[src/rtl/svc_rv_pkg.sv]
// Shared types and constants for the svc RISC-V write-back/retire stage.
package svc_rv_pkg;

    // Why the core stopped; held until reset.
    typedef enum logic [1:0] {
        HALT_NONE   = 2'd0,
        HALT_EBREAK = 2'd1,
        HALT_TRAP   = 2'd2
    } halt_cause_t;

    // Write-back halt state machine.
    typedef enum logic {
        ST_RUN    = 1'b0,
        ST_HALTED = 1'b1
    } wb_state_t;

    // Canonical EBREAK encoding (SYSTEM opcode, funct12 = 1).
    localparam logic [31:0] I_EBREAK = 32'h0010_0073;

    function automatic logic is_ebreak(input logic [31:0] instr);
        return instr == I_EBREAK;
    endfunction

endpackage

[src/rtl/svc_muxn.sv]
// N-way one-of mux over a flat input vector; out-of-range selects pick source 0.
module svc_muxn #(
    parameter int unsigned WIDTH = 32,
    parameter int unsigned N     = 2,
    parameter int unsigned SEL_W = 3
) (
    input  logic [SEL_W-1:0]   sel,
    input  logic [N*WIDTH-1:0] data,
    output logic [WIDTH-1:0]   y
);

    // Default to source 0, override with the matching in-range source.
    always_comb begin
        y = data[WIDTH-1:0];
        for (int unsigned k = 0; k < N; k++) begin
            if (32'(sel) == k) begin
                y = data[k*WIDTH +: WIDTH];
            end
        end
    end

endmodule

[src/rtl/svc_rv_trace_fifo.sv]
// Trace record FIFO with a registered head (no fall-through).
// Pointers carry one extra wrap bit so full and empty are distinguishable.
module svc_rv_trace_fifo #(
    parameter int unsigned WIDTH = 8,
    parameter int unsigned DEPTH = 8
) (
    input  logic             clk,
    input  logic             rst_n,
    input  logic             wr_en,
    input  logic [WIDTH-1:0] wr_data,
    input  logic             rd_ready,
    output logic             rd_valid,
    output logic [WIDTH-1:0] rd_data,
    output logic             full
);

    localparam int unsigned AW = $clog2(DEPTH);

    logic [WIDTH-1:0] mem [DEPTH];
    logic [AW:0]      wr_ptr;
    logic [AW:0]      rd_ptr;
    logic [AW:0]      wr_ptr_nxt;
    logic [AW:0]      rd_ptr_nxt;
    logic             push;
    logic             pop;
    logic             head_from_wr;

    assign full = (wr_ptr[AW] != rd_ptr[AW]) && (wr_ptr[AW-1:0] == rd_ptr[AW-1:0]);
    assign pop  = rd_valid && rd_ready;
    // A pop in the same cycle frees the slot, so a full FIFO can still accept.
    assign push = wr_en && (!full || pop);

    // Next pointer values; the head register is reloaded from these.
    always_comb begin
        wr_ptr_nxt   = wr_ptr + (AW+1)'(push);
        rd_ptr_nxt   = rd_ptr + (AW+1)'(pop);
        // The entry becoming head is the one being written this very cycle.
        head_from_wr = push && (wr_ptr[AW-1:0] == rd_ptr_nxt[AW-1:0]);
    end

    // Storage array; contents are don't-care until written.
    always_ff @(posedge clk) begin
        if (push) begin
            mem[wr_ptr[AW-1:0]] <= wr_data;
        end
    end

    // Pointers and registered head; head holds when the FIFO drains.
    always_ff @(posedge clk) begin
        if (!rst_n) begin
            wr_ptr   <= '0;
            rd_ptr   <= '0;
            rd_valid <= 1'b0;
            rd_data  <= '0;
        end else begin
            wr_ptr   <= wr_ptr_nxt;
            rd_ptr   <= rd_ptr_nxt;
            rd_valid <= (wr_ptr_nxt != rd_ptr_nxt);
            if (wr_ptr_nxt != rd_ptr_nxt) begin
                rd_data <= head_from_wr ? wr_data : mem[rd_ptr_nxt[AW-1:0]];
            end
        end
    end

endmodule

[src/rtl/svc_rv_stage_wb_ret.sv]
// Write-back/retire stage: result select, instret, sticky halt, trace FIFO.
module svc_rv_stage_wb_ret
    import svc_rv_pkg::*;
#(
    parameter int unsigned XLEN        = 32,
    parameter int unsigned RES_N       = 6,
    parameter int unsigned TRACE_DEPTH = 8,
    parameter int unsigned TRACE_STALL = 0
) (
    input  logic                  clk,
    input  logic                  rst_n,
    input  logic                  valid_wb,
    input  logic [2:0]            res_src_wb,
    input  logic [RES_N*XLEN-1:0] res_data_wb,
    input  logic [31:0]           instr_wb,
    input  logic [XLEN-1:0]       pc_wb,
    input  logic [4:0]            rd_wb,
    input  logic                  reg_write_wb,
    input  logic                  trap_wb,
    output logic [XLEN-1:0]       rd_data_wb,
    output logic                  reg_write_en,
    output logic                  stall_wb,
    output logic                  halted,
    output logic [1:0]            halt_cause,
    output logic [63:0]           instret,
    output logic                  trace_valid,
    input  logic                  trace_ready,
    output logic [XLEN-1:0]       trace_pc,
    output logic [31:0]           trace_instr,
    output logic [4:0]            trace_rd,
    output logic                  trace_we,
    output logic [XLEN-1:0]       trace_data,
    output logic                  trace_overflow
);

    // Record layout: {pc, instr, rd, we, data}.
    localparam int unsigned REC_W = 2*XLEN + 32 + 5 + 1;

    wb_state_t        state;
    halt_cause_t      cause_q;
    logic             fifo_full;
    logic             trace_pop;
    logic             halt_req;
    logic             accept;
    logic             halting;
    logic             retire;
    logic [REC_W-1:0] rec_in;
    logic [REC_W-1:0] rec_out;

    svc_muxn #(
        .WIDTH (XLEN),
        .N     (RES_N),
        .SEL_W (3)
    ) u_res_mux (
        .sel  (res_src_wb),
        .data (res_data_wb),
        .y    (rd_data_wb)
    );

    assign trace_pop = trace_valid && trace_ready;
    assign halt_req  = is_ebreak(instr_wb) || trap_wb;

    // Qualify the WB slot: accept, halting vs. retiring, and gated write-enable.
    always_comb begin
        stall_wb     = (TRACE_STALL != 0) && valid_wb && fifo_full && !trace_pop;
        accept       = valid_wb && !halted && !stall_wb;
        halting      = accept && halt_req;
        retire       = accept && !halt_req;
        reg_write_en = retire && reg_write_wb && (rd_wb != 5'd0);
    end

    // Halt FSM: enter HALTED on EBREAK/trap, trap taking priority as the cause.
    always_ff @(posedge clk) begin
        if (!rst_n) begin
            state   <= ST_RUN;
            cause_q <= HALT_NONE;
            halted  <= 1'b0;
        end else begin
            case (state)
                ST_RUN: begin
                    if (halting) begin
                        state   <= ST_HALTED;
                        halted  <= 1'b1;
                        cause_q <= trap_wb ? HALT_TRAP : HALT_EBREAK;
                    end
                end
                ST_HALTED: begin
                    state  <= ST_HALTED;
                    halted <= 1'b1;
                end
                default: begin
                    state   <= ST_RUN;
                    cause_q <= HALT_NONE;
                    halted  <= 1'b0;
                end
            endcase
        end
    end

    assign halt_cause = cause_q;

    // Retired-instruction counter; wraps naturally at 2^64.
    always_ff @(posedge clk) begin
        if (!rst_n) begin
            instret <= '0;
        end else if (retire) begin
            instret <= instret + 64'd1;
        end
    end

    // Sticky drop flag; only reachable when full does not stall the pipe.
    always_ff @(posedge clk) begin
        if (!rst_n) begin
            trace_overflow <= 1'b0;
        end else if (accept && fifo_full && !trace_pop) begin
            trace_overflow <= 1'b1;
        end
    end

    assign rec_in = {pc_wb, instr_wb, rd_wb, reg_write_en, rd_data_wb};

    svc_rv_trace_fifo #(
        .WIDTH (REC_W),
        .DEPTH (TRACE_DEPTH)
    ) u_trace_fifo (
        .clk      (clk),
        .rst_n    (rst_n),
        .wr_en    (accept),
        .wr_data  (rec_in),
        .rd_ready (trace_ready),
        .rd_valid (trace_valid),
        .rd_data  (rec_out),
        .full     (fifo_full)
    );

    assign {trace_pc, trace_instr, trace_rd, trace_we, trace_data} = rec_out;

endmodule
[config.mk]
export PLATFORM = ihp-sg13g2
export DESIGN_NAME = svc_rv_stage_wb_ret
export DESIGN_NICKNAME = d
export VERILOG_FILES = /design/src/rtl/svc_rv_pkg.sv /design/src/rtl/svc_muxn.sv /design/src/rtl/svc_rv_trace_fifo.sv /design/src/rtl/svc_rv_stage_wb_ret.sv
export SDC_FILE = /design/constraint.sdc
export NUM_CORES = 1
export LEC_CHECK = 0
export ABC_AREA = 1
export BUFFER_PORTS_ARGS = -buffer_cell sg13g2_buf_2
export CAP_MARGIN = 20
export CORE_UTILIZATION = 35
export CTS_CLUSTER_DIAMETER = 200
export CTS_CLUSTER_SIZE = 4
export DETAILED_ROUTE_END_ITERATION = 12
export PLACE_DENSITY = 0.64
export SLEW_MARGIN = 10
export SYNTH_ARGS = -nofsm -noshare
export SYNTH_HDL_FRONTEND = slang
export SYNTH_SLANG_ARGS = --single-unit
export TNS_END_PERCENT = 50
[constraint.sdc]
create_clock -name clk -period 4.65 [get_ports clk]
set_clock_uncertainty 0.2 [all_clocks]
set_input_delay 0.465 -clock clk [delete_from_list [all_inputs] [get_ports clk]]
set_output_delay 0.465 -clock clk [all_outputs]
set_load 0.05 [all_outputs]
==> metrics, run 1 <==
crit path time final between 3000 and 4000 ps; library cells used by synthesis 39; sequential fraction of the synthesis area between 50 and 60%; first-pass GRT wire length about 330 mm; Metal2 WL around 110 mm; grt ovf 0; drt drc 0; max capacitance violation total 0; post-DR wirelength/cell 27.6 um; CTS tree done; DR vias/cell between 5 and 6; Hold Path Class reg2reg; # fillers between 15000 and 20000; n_diodes 0; CP cell instances dlygate4sd3_1 > buf_2 > inv_2 > nand2_1 > nor2_1 > nand2_1 > nor2_1 > a21oi_1 > nand2_2 > inv_1 > nand2_1 > a21oi_1 > buf_2; TritonCTS Buffers 330; GPL Wtd Cong between 0.6 and 0.7; placed cells ~7700; synthesized area around 0.092 mm^2; multi-input combinational cell area roughly 0.035 mm^2; Die Height 548 um; Syn. warnings 1; FF+latch count, synth between 900 and 1000; Critical Setup Path Class in2out; most frequent cells in the layout o21ai_1 (1032), dfrbpq_1 (996), tiehi (996); Reg area between 0.04 and 0.05 mm^2; iteration-0 DRC count of the detailed router about 2500; Die Wd ~550 um; postcts setup bufs 0; vias in the first global route between 40000 and 50000; clock latency on the worst-skew pair 430 ps; Slew HR 43.8%; Non-Filler Instances between 8000 and 9000; hold violation count in the final report 0; Rows 135; commonest non-fill, non-tap cell in the layout o21ai_1; RSZ-0062 raised after global routing false; Slew Limit Fails 0; Buffers on Ports roughly 470; Well Taps 0; worst r2r path cells 18; Layout area overhead 29.7%; GRT Resource Usage Total about 9.3%; DP HPWL ~170 mm; Pwr Total between 30 and 40 mW; crit path capture type primary output; Root Driver buf_16; layout cell share with drive strength beyond 1 around 11%; drt total wl between 200 and 250 mm; Post-Syn Instances 6041; Worst Hold Path EP u_trace_fifo.mem[1][64]; Clock Sinks between 900 and 1000; Synth Flop Type dfrbpq_1; Starting Density 35.2%; Peak VDD IR between 0.02 and 0.025 V; violated checks max-fanout violations; HP Start u_trace_fifo.mem[1][64]; Post-CTS Resized 0; post-synthesis area per instance about 15 um^2; die area roughly 0.30 mm^2; Top cell by count, worst path nand2_1; R2R Path Start u_trace_fifo.rd_ptr[0]; Setup TNS Final 0 ps; Metal4 WL post-DR ~5.8 mm; clock-pin slew on the worst setup and hold paths ~20 ps; Buffers & Inverters on Critical Path 5; worst hold slack 82.4 ps; Total Nets Final a little over 8000; setup violators final 0; I/O pin cnt between 400 and 500; reg2reg end u_trace_fifo.rd_data[13]; Metal3 routed WL approximately 110 mm; status finished with violations; Critical Path Start Type input port; LEAKAGE between 9000 and 10000 nW; ANT nets after route 0; R2R setup slack 1410 ps; Top delay family on crit path buffers and inverters; Fmax achieved 308 MHz; max-fanout violation count 1; Worst Path Required a little under 4000 ps; vias post-DR 45000; fin crit share ~70%; DRT Pass-1 Iters 5; Critical Path Max Stage Delay roughly 360 ps; CTS Buffer Depth 4; largest net degree at the start of global routing 17; Final Core Density ~46%; htree depth 6; hold-critical path depth 2; slowest CP cell dlygate4sd3_1; Cell Pwr Density 284 mW/mm^2; Slew @ Worst Pin 1410 ps; largest fanout on the critical path 7; CP Data Arrival Time between 2000 and 3000 ps; antenna violations before repair 1; CORE AREA 0.262 mm^2
==> cell usage after synthesis (2+ instances only) <==
| cell type | instances | area (um^2) |
|---|---|---|
| inv_1 | 503 | 2740 |
| nand4_1 | 6 | 65.3 |
| xnor2_1 | 9 | 131 |
| nand3b_1 | 38 | 483 |
| nor2_1 | 522 | 3790 |
| dfrbpq_1 | 996 | 48800 |
| nor2_2 | 11 | 120 |
| nor3_2 | 4 | 65.3 |
| nand2_1 | 990 | 7190 |
| nand2b_1 | 252 | 2290 |
| inv_4 | 3 | 32.7 |
| nand2b_2 | 2 | 29.0 |
| xor2_1 | 2 | 29.0 |
| nor3_1 | 55 | 499 |
| nor2b_1 | 36 | 327 |
| o21ai_1 | 1032 | 9360 |
| buf_1 | 241 | 1750 |
| and2_1 | 7 | 63.5 |
| buf_4 | 58 | 842 |
| buf_8 | 34 | 802 |
| nor2b_2 | 3 | 38.1 |
| inv_2 | 27 | 196 |
| a22oi_1 | 142 | 1540 |
| buf_2 | 201 | 1820 |
| nor4_1 | 4 | 43.5 |
| a21oi_1 | 461 | 4180 |
| mux2_1 | 133 | 2410 |
| a221oi_1 | 5 | 72.6 |
| nand3_1 | 238 | 2160 |
| and3_1 | 2 | 25.4 |
| a21o_1 | 3 | 38.1 |
| nand2_2 | 14 | 152 |
==> cell families after synthesis <==
group	after synthesis	synth area share, %
other	2	0.0157
AO/OA/AOI/OAI	1643	16.5
flip-flops	996	52.9
AND/OR/NAND/NOR	2187	18.8
buffers and inverters	1069	8.94
multiplexers	133	2.62
XOR/XNOR	11	0.173
==> flip-flops by register name, summed over array words and instances (netlist names) <==
signal,count
instret,64
u_trace_fifo.rd_valid,1
u_trace_fifo.wr_ptr,4
trace_overflow,1
halt_cause,2
u_trace_fifo.rd_data,102
u_trace_fifo.mem,816
u_trace_fifo.rd_ptr,4
halted,1
state,1
==> power breakdown <==
part,internal [mW],switching [mW]
clock network,10.5,3.74
logic,1.89,3.23
registers,14.0,0.584
total,26.4,7.56
==> routing by layer <==
layer   GRT usage, %  share of wire, %
Metal5             0             0.075
Metal4        0.0915               2.6
Metal3          16.4                48
Metal2          21.0                49
==> worst register-to-register path, stage delays in order, from the launching register on <==
cell	delay, ps
dfrbpq_1	200
nand3_1	200
nor2_1	170
nand2_1	110
nand2_1	320
buf_1	290
buf_1	190
buf_1	170
buf_1	180
buf_1	160
buf_1	160
buf_1	190
o21ai_1	90
o21ai_1	110
nor2_1	50
nor2_1	70
a22oi_1	70
nand2b_1	110
a21oi_1	70
==> how the worst max path moves through the flow <==
stage	slack (ps)	from	end	cells past startpoint
after floorplan	2560	trace_ready	u_trace_fifo.rd_data[14]	19
after global placement	1040	trace_ready	u_trace_fifo.mem[2][57]	14
after detailed placement	1030	trace_ready	u_trace_fifo.mem[2][57]	14
after CTS	1280	u_trace_fifo.wr_ptr[2]	u_trace_fifo.mem[2][57]	11
after global routing	1070	u_trace_fifo.rd_valid	u_trace_fifo.mem[2][56]	13
final	1400	instr_wb[28]	reg_write_en	13
==> metrics by stage <==
step	setup WS (ps)	cell area (um^2)
after floorplan	2560	99400
after global placement	1040	104000
after detailed placement	1030	104000
after CTS	1280	120000
after global routing	1070	120000
final	1400	120000
==> timing repair <==
item	in CTS	in global routing
hold buffers	42	1
hold endpoints to repair	93	1
setup endpoints to repair	0	0
==> area by class of cell <==
type | instances | share of cell area (%)
Clock buffer | 337 | 12.8
Sequential cell | 996 | 40.8
Timing Repair Buffer | 1211 | 8.45
Inverter | 534 | 2.50
Multi-Input combinational cell | 3974 | 29.4
Tie cell | 997 | 6.05
No activity file was read; power rests on OpenSTA's default activity.
==> run 2, diff against run 1 <==
--- a/config.mk
+++ b/config.mk
@@ -12,7 +12,7 @@
 export CTS_CLUSTER_DIAMETER = 200
 export CTS_CLUSTER_SIZE = 4
 export DETAILED_ROUTE_END_ITERATION = 12
-export PLACE_DENSITY = 0.64
+export PLACE_DENSITY = 0.66
 export SLEW_MARGIN = 10
 export SYNTH_ARGS = -nofsm -noshare
 export SYNTH_HDL_FRONTEND = slang
==> constraint.sdc (replaced) <==
create_clock -name clk -period 2.9 [get_ports clk]
set_clock_uncertainty 0.2 [all_clocks]
set_input_delay 0.29 -clock clk [delete_from_list [all_inputs] [get_ports clk]]
set_output_delay 0.29 -clock clk [all_outputs]
set_load 0.05 [all_outputs]
==> run 2 against run 1 <==
Net effect: die area stayed put; hold slack better by 1.5 ps; the flow still finishes with violations (max-fanout violations); setup slack worse by 1300 ps; design area is 1.9% higher; largest power group unchanged; via count is 1.3% higher; sequential power is 61% higher; count of clock-buffer cells in the layout stayed put; register-to-register slack worse by 1300 ps; combinational power is 66% higher; cell count is 1.9% higher; total power is 61% higher; non-clock buffer count is 151 higher.
==> metrics, run 2 (synthesis results as in run 1) <==
status finished with violations; violated checks max-fanout violations; LEAKAGE 9580 nW (-0.97%); n_diodes 0 (unchanged); RSZ-0062 raised after global routing false; GRT Resource Usage Total 9.43% (+0.15 points); R2R setup slack 100 ps (-1310 ps); crit path time final around 2800 ps; drt drc 0 (unchanged); CP Depth 19 (+6); Metal4 WL post-DR 5.83 mm (-0.24%); CTS tree done; Top delay family on crit path buffers and inverters; worst r2r path cells 19 (+1); multi-input combinational cell area 0.0352 mm^2 (about the same); commonest non-fill, non-tap cell in the layout o21ai_1; GPL Wtd Cong 0.612 (+1.3%); ANT nets after route 0 (unchanged); vias in the first global route 46300 (+1.7%); combinational share of power 15.6% (+0.5 points); most frequent cells in the layout o21ai_1 (1032), dfrbpq_1 (996), tiehi (996); # fillers 15300 (-1.0%); Die Height 548 um (unchanged); vias post-DR 45600 (+1.3%); NetSw 12.3 mW (+62%); max reg flops 816 (unchanged); largest fanout on the critical path 8 (+1); DRT Pass-1 Iters 5 (unchanged); Metal2 WL 111 mm (+1.4%); clock latency on the worst-skew pair 440 ps (about the same); Setup TNS Final 0 ps (unchanged); CP endpoint u_trace_fifo.rd_data[66]; grt ovf 0 (unchanged); drt total wl 225 mm (+1.5%); Cell Pwr Density 449 mW/mm^2 (+58%); Critical Path Max Stage Delay 400 ps (+40 ps); R2R Path Start u_trace_fifo.rd_ptr[0]; Clock Sinks 996 (unchanged); Peak VDD IR 0.0179 V (-26%); setup violators final 0 (unchanged); slowest CP cell dlygate4sd3_1; max capacitance violation total 0 (unchanged); fin crit share 96.5%; largest net degree at the start of global routing 17 (unchanged); I/O pin cnt 475 (unchanged); iteration-0 DRC count of the detailed router 2414 (-2.6%); Hold Path Class reg2reg; Metal3 routed WL 109 mm (+1.7%); clock network fraction of design power 41.8% (-0.2 points); hold violation count in the final report 0 (unchanged); Layout area overhead 32.1%; clock-pin slew on the worst setup and hold paths 20 ps (about the same); layout cell share with drive strength beyond 1 12.3% (+1.1 points); Pwr Total 54.7 mW (+61%); Buffers on Ports 473 (unchanged); sequential power share 42.6% (-0.3 points); post-DR wirelength/cell 27.5 um (-0.39%); first-pass GRT wire length 336 mm (+1.6%); reg2reg end u_trace_fifo.rd_data[66]; CP cell instances nand3_1 > nor2_1 > nand2_1 > nand2_1 > buf_8 > buf_8 > buf_8 > buf_1 > buf_1 > buf_1 > o21ai_1 > nor2_1 > a21oi_1 > nand2_1 > a22oi_1 > dlygate4sd3_1 > nand2_1 > nand2_1 > nor2_1; antenna violations before repair 1 (unchanged); Die Wd 548 um (unchanged); Slew Limit Fails 0 (unchanged); Worst Setup SP u_trace_fifo.rd_ptr[0]; Top cell by count, worst path nand2_1; DR vias/cell 5.56 (-0.52%); die area 0.301 mm^2 (unchanged); Total Nets Final 8465 (+1.8%); Slew HR 71.6% (+28 points); Reg area 0.0488 mm^2 (unchanged); Worst Path Required 3010 ps (-970 ps); max-fanout violation count 1 (unchanged); Pint 42.4 mW (+61%); Rows 135 (unchanged); Slew @ Worst Pin 713 ps (-696 ps); CP Data Arrival Time 2910 ps (+320 ps); Root Driver buf_16; Buffers & Inverters on Critical Path 7 (+2); TritonCTS Buffers 330 (unchanged); Well Taps 0 (unchanged); htree depth 6 (unchanged); Critical Path Start Type flop; CORE AREA 0.262 mm^2 (unchanged); Net Sw Frac 22.4% (+0.12 points); Fmax achieved roughly 360 MHz; DP HPWL 174 mm (+1.9%); crit path capture type flop; Starting Density 35.2% (unchanged); CTS Buffer Depth 4 (unchanged); Critical Setup Path Class reg2reg
## run 2: cell count changes in the layout (fill, tap and decap cells not counted), moves of 3 or more
cell           change
buf_8             +25
buf_4             +19
buf_2             +63
dlygate4sd3_1     +46
buf_1              -3
## run 2: layer usage
metal	share of wire, %	global-route usage [%]
Metal3	48	16.6
Metal4	2.6	0.0287
Metal2	49	21.4
Metal5	0.055	0
## run 2: through the flow
step,util [%],area [um^2],setup WS (ps),hold slack (ps),cells
after global placement,40.1,105000,126,74.9,7773
final,46.5,122000,103,83.9,8200
after CTS,46.5,122000,7.02,10.6,8199
after floorplan,-,99400,900,65.7,7036
after global routing,46.5,122000,4.09,16.4,8200
after detailed placement,40.1,105000,148,78.6,7774
## run 2: final cells by class
cell class	count	share of cell area, %
tie	997	5.94
inverter	534	2.45
clock buffer	337	12.6
timing repair buffer	1362	10.1
sequential	996	40.1
multi-input combinational	3974	28.9
## run 2: repair_timing
item / CTS / global route
hold endpoints to repair: 567 / 1
gates resized for setup: 0 / 3
endpoints found under the setup margin: 0 / 3
hold buffers: 88 / 1
setup buffers: 0 / 0
## run 2: power groups by stage
stage	Clock [mW]	Combinational, mW	Sequential (mW)
after floorplan	0	5.18	23.9
after global placement	0	8.23	23.4
after detailed placement	0	8.35	23.4
after CTS	23.0	8.52	23.3
after global routing	23.6	9.47	23.5
final	22.9	8.51	23.3
## run 2: worst min-delay path, stage by stage (launching register included)
cell      delay (ps)
dfrbpq_1         170
nand2_1           40
o21ai_1           40
## run 2: how the worst min path moves through the flow
stage	end	slack, ps	startpoint	cells after the start
final	u_trace_fifo.mem[0][46]	80	u_trace_fifo.mem[0][46]	2
after global routing	u_trace_fifo.mem[6][30]	20	res_data_wb[190]	5
after CTS	u_trace_fifo.mem[6][30]	10	res_data_wb[190]	5
after detailed placement	u_trace_fifo.mem[0][86]	80	u_trace_fifo.mem[0][86]	2
after global placement	u_trace_fifo.mem[0][55]	70	u_trace_fifo.mem[0][55]	2
after floorplan	u_trace_fifo.mem[0][100]	70	u_trace_fifo.mem[0][100]	2
==> run 3, diff against run 2 <==
--- a/config.mk
+++ b/config.mk
@@ -5,7 +5,6 @@
 export SDC_FILE = /design/constraint.sdc
 export NUM_CORES = 1
 export LEC_CHECK = 0
-export ABC_AREA = 1
 export BUFFER_PORTS_ARGS = -buffer_cell sg13g2_buf_2
 export CAP_MARGIN = 20
 export CORE_UTILIZATION = 35
==> run 3 against run 2 <==
Net effect: the run still ends with max-fanout violations unresolved; first-iteration DRC count is 6.1% lower; sequential power hardly changed; setup slack gained 280 ps; sequential cell count is the same; hold slack worse by 6.5 ps; cell count is 15% lower; fmax is 11% higher; core utilization shrank 0.55 points; largest cell class unchanged; design area down 2.4%; clock power about the same; via count shrank 11%; global-route usage down 0.65 points.
==> metrics, run 3 <==
status finished with violations; violated checks max-fanout violations; R2R Path Start u_trace_fifo.rd_ptr[0]; htree depth 6 (unchanged); Total Nets Final 7223 (-15%); sequential fraction of the synthesis area 53.4% (+0.51 points); CTS Buffer Depth 4 (unchanged); GRT Resource Usage Total 8.78% (-0.65 points); slowest CP cell dlygate4sd3_1; post-DR wirelength/cell 29.8 um (+8.5%); Fmax achieved 397 MHz (+11%); fin crit share 86.9% (-9.5 points); antenna violations before repair 1 (unchanged); DRT Pass-1 Iters 7 (+2); LEAKAGE 9630 nW (+0.57%); grt ovf 0 (unchanged); synth top area cells dfrbpq_1 (53%), mux2_1 (12%), o21ai_1 (5.8%); largest net degree at the start of global routing 17 (unchanged); die area 0.298 mm^2 (-0.89%); # fillers 14700 (-3.8%); clock latency on the worst-skew pair 430 ps (about the same); clock-pin slew on the worst setup and hold paths 20 ps (about the same); Critical Path Max Stage Delay 420 ps (+20 ps); I/O pin cnt 475 (unchanged); top cell type's share of synthesized area 53.4% (+0.51 points); post-synthesis area per instance 18.5 um^2 (+21%); TritonCTS Buffers 331 (+0.30%); top-count cell post-synth dfrbpq_1; CTS tree done; R2R setup slack 460 ps (+360 ps); GPL Wtd Cong 0.611 (-0.18%); RSZ-0062 raised after global routing false; Rows 134 (-0.74%); Root Driver buf_16; n_diodes 0 (unchanged); Setup TNS Final 0 ps (unchanged); reg2reg end u_trace_fifo.rd_data[7]; Well Taps 0 (unchanged); CP endpoint u_trace_fifo.rd_data[7]; DR vias/cell 5.85 (+5.1%); Final Core Density 46.0% (-0.55 points); CP cell instances dlygate4sd3_1 > buf_2 > nand4_1 > buf_1 > and2_1 > or4_1 > o21ai_1 > buf_1 > buf_1 > buf_1 > a22oi_1 > a221oi_1; Worst Setup SP trace_ready; library cells used by synthesis 40 (+2.6%); Layout area overhead 30.2%; max-fanout violation count 1 (unchanged); CP Data Arrival Time 2610 ps (-300 ps); Top cell by count, worst path buf_1; first-pass GRT wire length 308 mm (-8.3%); Non-Filler Instances 6959 (-15%); Peak VDD IR 0.0223 V (+25%); Starting Density 35.3% (+0.090 points); largest fanout on the critical path 8 (unchanged); Clock Sinks 996 (unchanged); hold violation count in the final report 0 (unchanged); Syn. warnings 1 (unchanged); DP HPWL 159 mm (-8.5%); Buffers & Inverters on Critical Path 6 (-1); top cell type by total area after synthesis dfrbpq_1; Slew @ Worst Pin 531 ps (-182 ps); drt drc 0 (unchanged); Buffers on Ports 473 (unchanged); iteration-0 DRC count of the detailed router 2267 (-6.1%); Top delay family on crit path buffers and inverters; Critical Setup Path Class in2reg; crit path capture type flop; FF+latch count, synth 996 (unchanged); hold-critical path depth 2 (unchanged); drt total wl 207 mm (-7.9%); CORE AREA 0.258 mm^2 (-1.2%); max reg flops 816 (unchanged); Slew HR 78.8% (+7.3 points); Die Height 546 um (-0.45%); placed cells 6549 (-16%); max capacitance violation total 0 (unchanged); Cell Pwr Density 451 mW/mm^2 (+0.40%); Post-synth top cells dfrbpq_1 (996), nand2_1 (602), mux2_1 (584), o21ai_1 (581), a21oi_1 (302); crit path time final 2520 ps (-276 ps); Post-Syn Instances 4945 (-18%); vias post-DR 40700 (-11%); worst hold slack 77.4 ps (-6.45 ps); synthesized area 0.0913 mm^2 (-0.95%); setup violators final 0 (unchanged); vias in the first global route 41700 (-9.9%); Critical Path Start Type input port; postcts setup bufs 0 (unchanged); worst r2r path cells 10 (-9); Hold Path Class reg2reg; ANT nets after route 0 (unchanged); Slew Limit Fails 0 (unchanged); layout cell share with drive strength beyond 1 13.1% (+0.81 points); CP Depth 12 (-7); Pwr Total 53.6 mW (-2.0%); most frequent cells in the layout dfrbpq_1 (996), tiehi (996), nand2_1 (602), buf_1 (602), mux2_1 (584); Die Wd 546 um (-0.45%); Synth Flop Type dfrbpq_1; Worst Path Required 2990 ps (-20 ps)
-- run 3: how the worst min path moves through the flow --
stage | slack [ps] | endpoint | startpoint
floorplan | 60 | u_trace_fifo.mem[6][100] | u_trace_fifo.mem[6][100]
CTS | 40 | u_trace_fifo.rd_data[17] | res_data_wb[17]
global placement | 70 | u_trace_fifo.mem[6][80] | u_trace_fifo.mem[6][80]
global route | 30 | u_trace_fifo.rd_data[15] | res_src_wb[2]
finish | 80 | u_trace_fifo.mem[6][38] | u_trace_fifo.mem[6][38]
detailed placement | 70 | u_trace_fifo.mem[6][100] | u_trace_fifo.mem[6][100]
-- run 3: layer usage --
layer | GRT usage, % | wire length [um] | share of wire [%] | up-vias
Metal1 | - | - | - | 21000
Metal2 | 20.7 | 106000 | 51 | 18700
Metal3 | 14.6 | 94200 | 45 | 925
Metal4 | 0.276 | 6920 | 3.3 | 14
Metal5 | 0 | 120 | 0.058 | -
-- run 3: what timing repair did --
action                    in CTS  in global routing
hold buffers                  71                  0
gates resized for setup        0                  0
hold endpoints to repair     553                  0
-- run 3: area by class of cell --
cell class	instances	area, um^2	area share (%)
Clock buffer	337	15300	12.9
Inverter	221	1200	1.01
Clock inverter	2	14.5	0.0122
Sequential cell	996	48800	41.0
Timing Repair Buffer	1233	10900	9.15
Tie cell	997	7240	6.09
Multi-Input combinational cell	3173	35500	29.8
-- run 3: power breakdown --
group / switching (mW) / internal (mW) / total, mW
Clock: 6.00 / 16.8 / 22.9
Sequential: 0.999 / 22.5 / 23.5
Combinational: 4.01 / 3.23 / 7.24
-- run 3: kinds of logic (layout without fill, tap and decap cells) --
| group | Yosys count | after routing | synth area share [%] |
|---|---|---|---|
| flops | 996 | 996 | 53.4 |
| xor+xnor | 42 | 42 | 0.668 |
| mux | 616 | 616 | 12.9 |
| compound gates | 1202 | 1202 | 13.4 |
| other cells | 2 | 997 | 0.0159 |
| simple gates | 1313 | 1313 | 11.8 |
| buf+inv | 774 | 1793 | 7.72 |
-- run 3: metrics by stage --
stage	setup slack [ps]	area, um^2
after floorplan	910	98500
after global placement	387	102000
after detailed placement	390	102000
after CTS	261	119000
after global routing	152	119000
final	378	119000
-- run 3: tightest hold or removal path, cell delays in order, from the launching register on --
cell and delay [ps]:
dfrbpq_1 170, nand2_1 30, o21ai_1 40
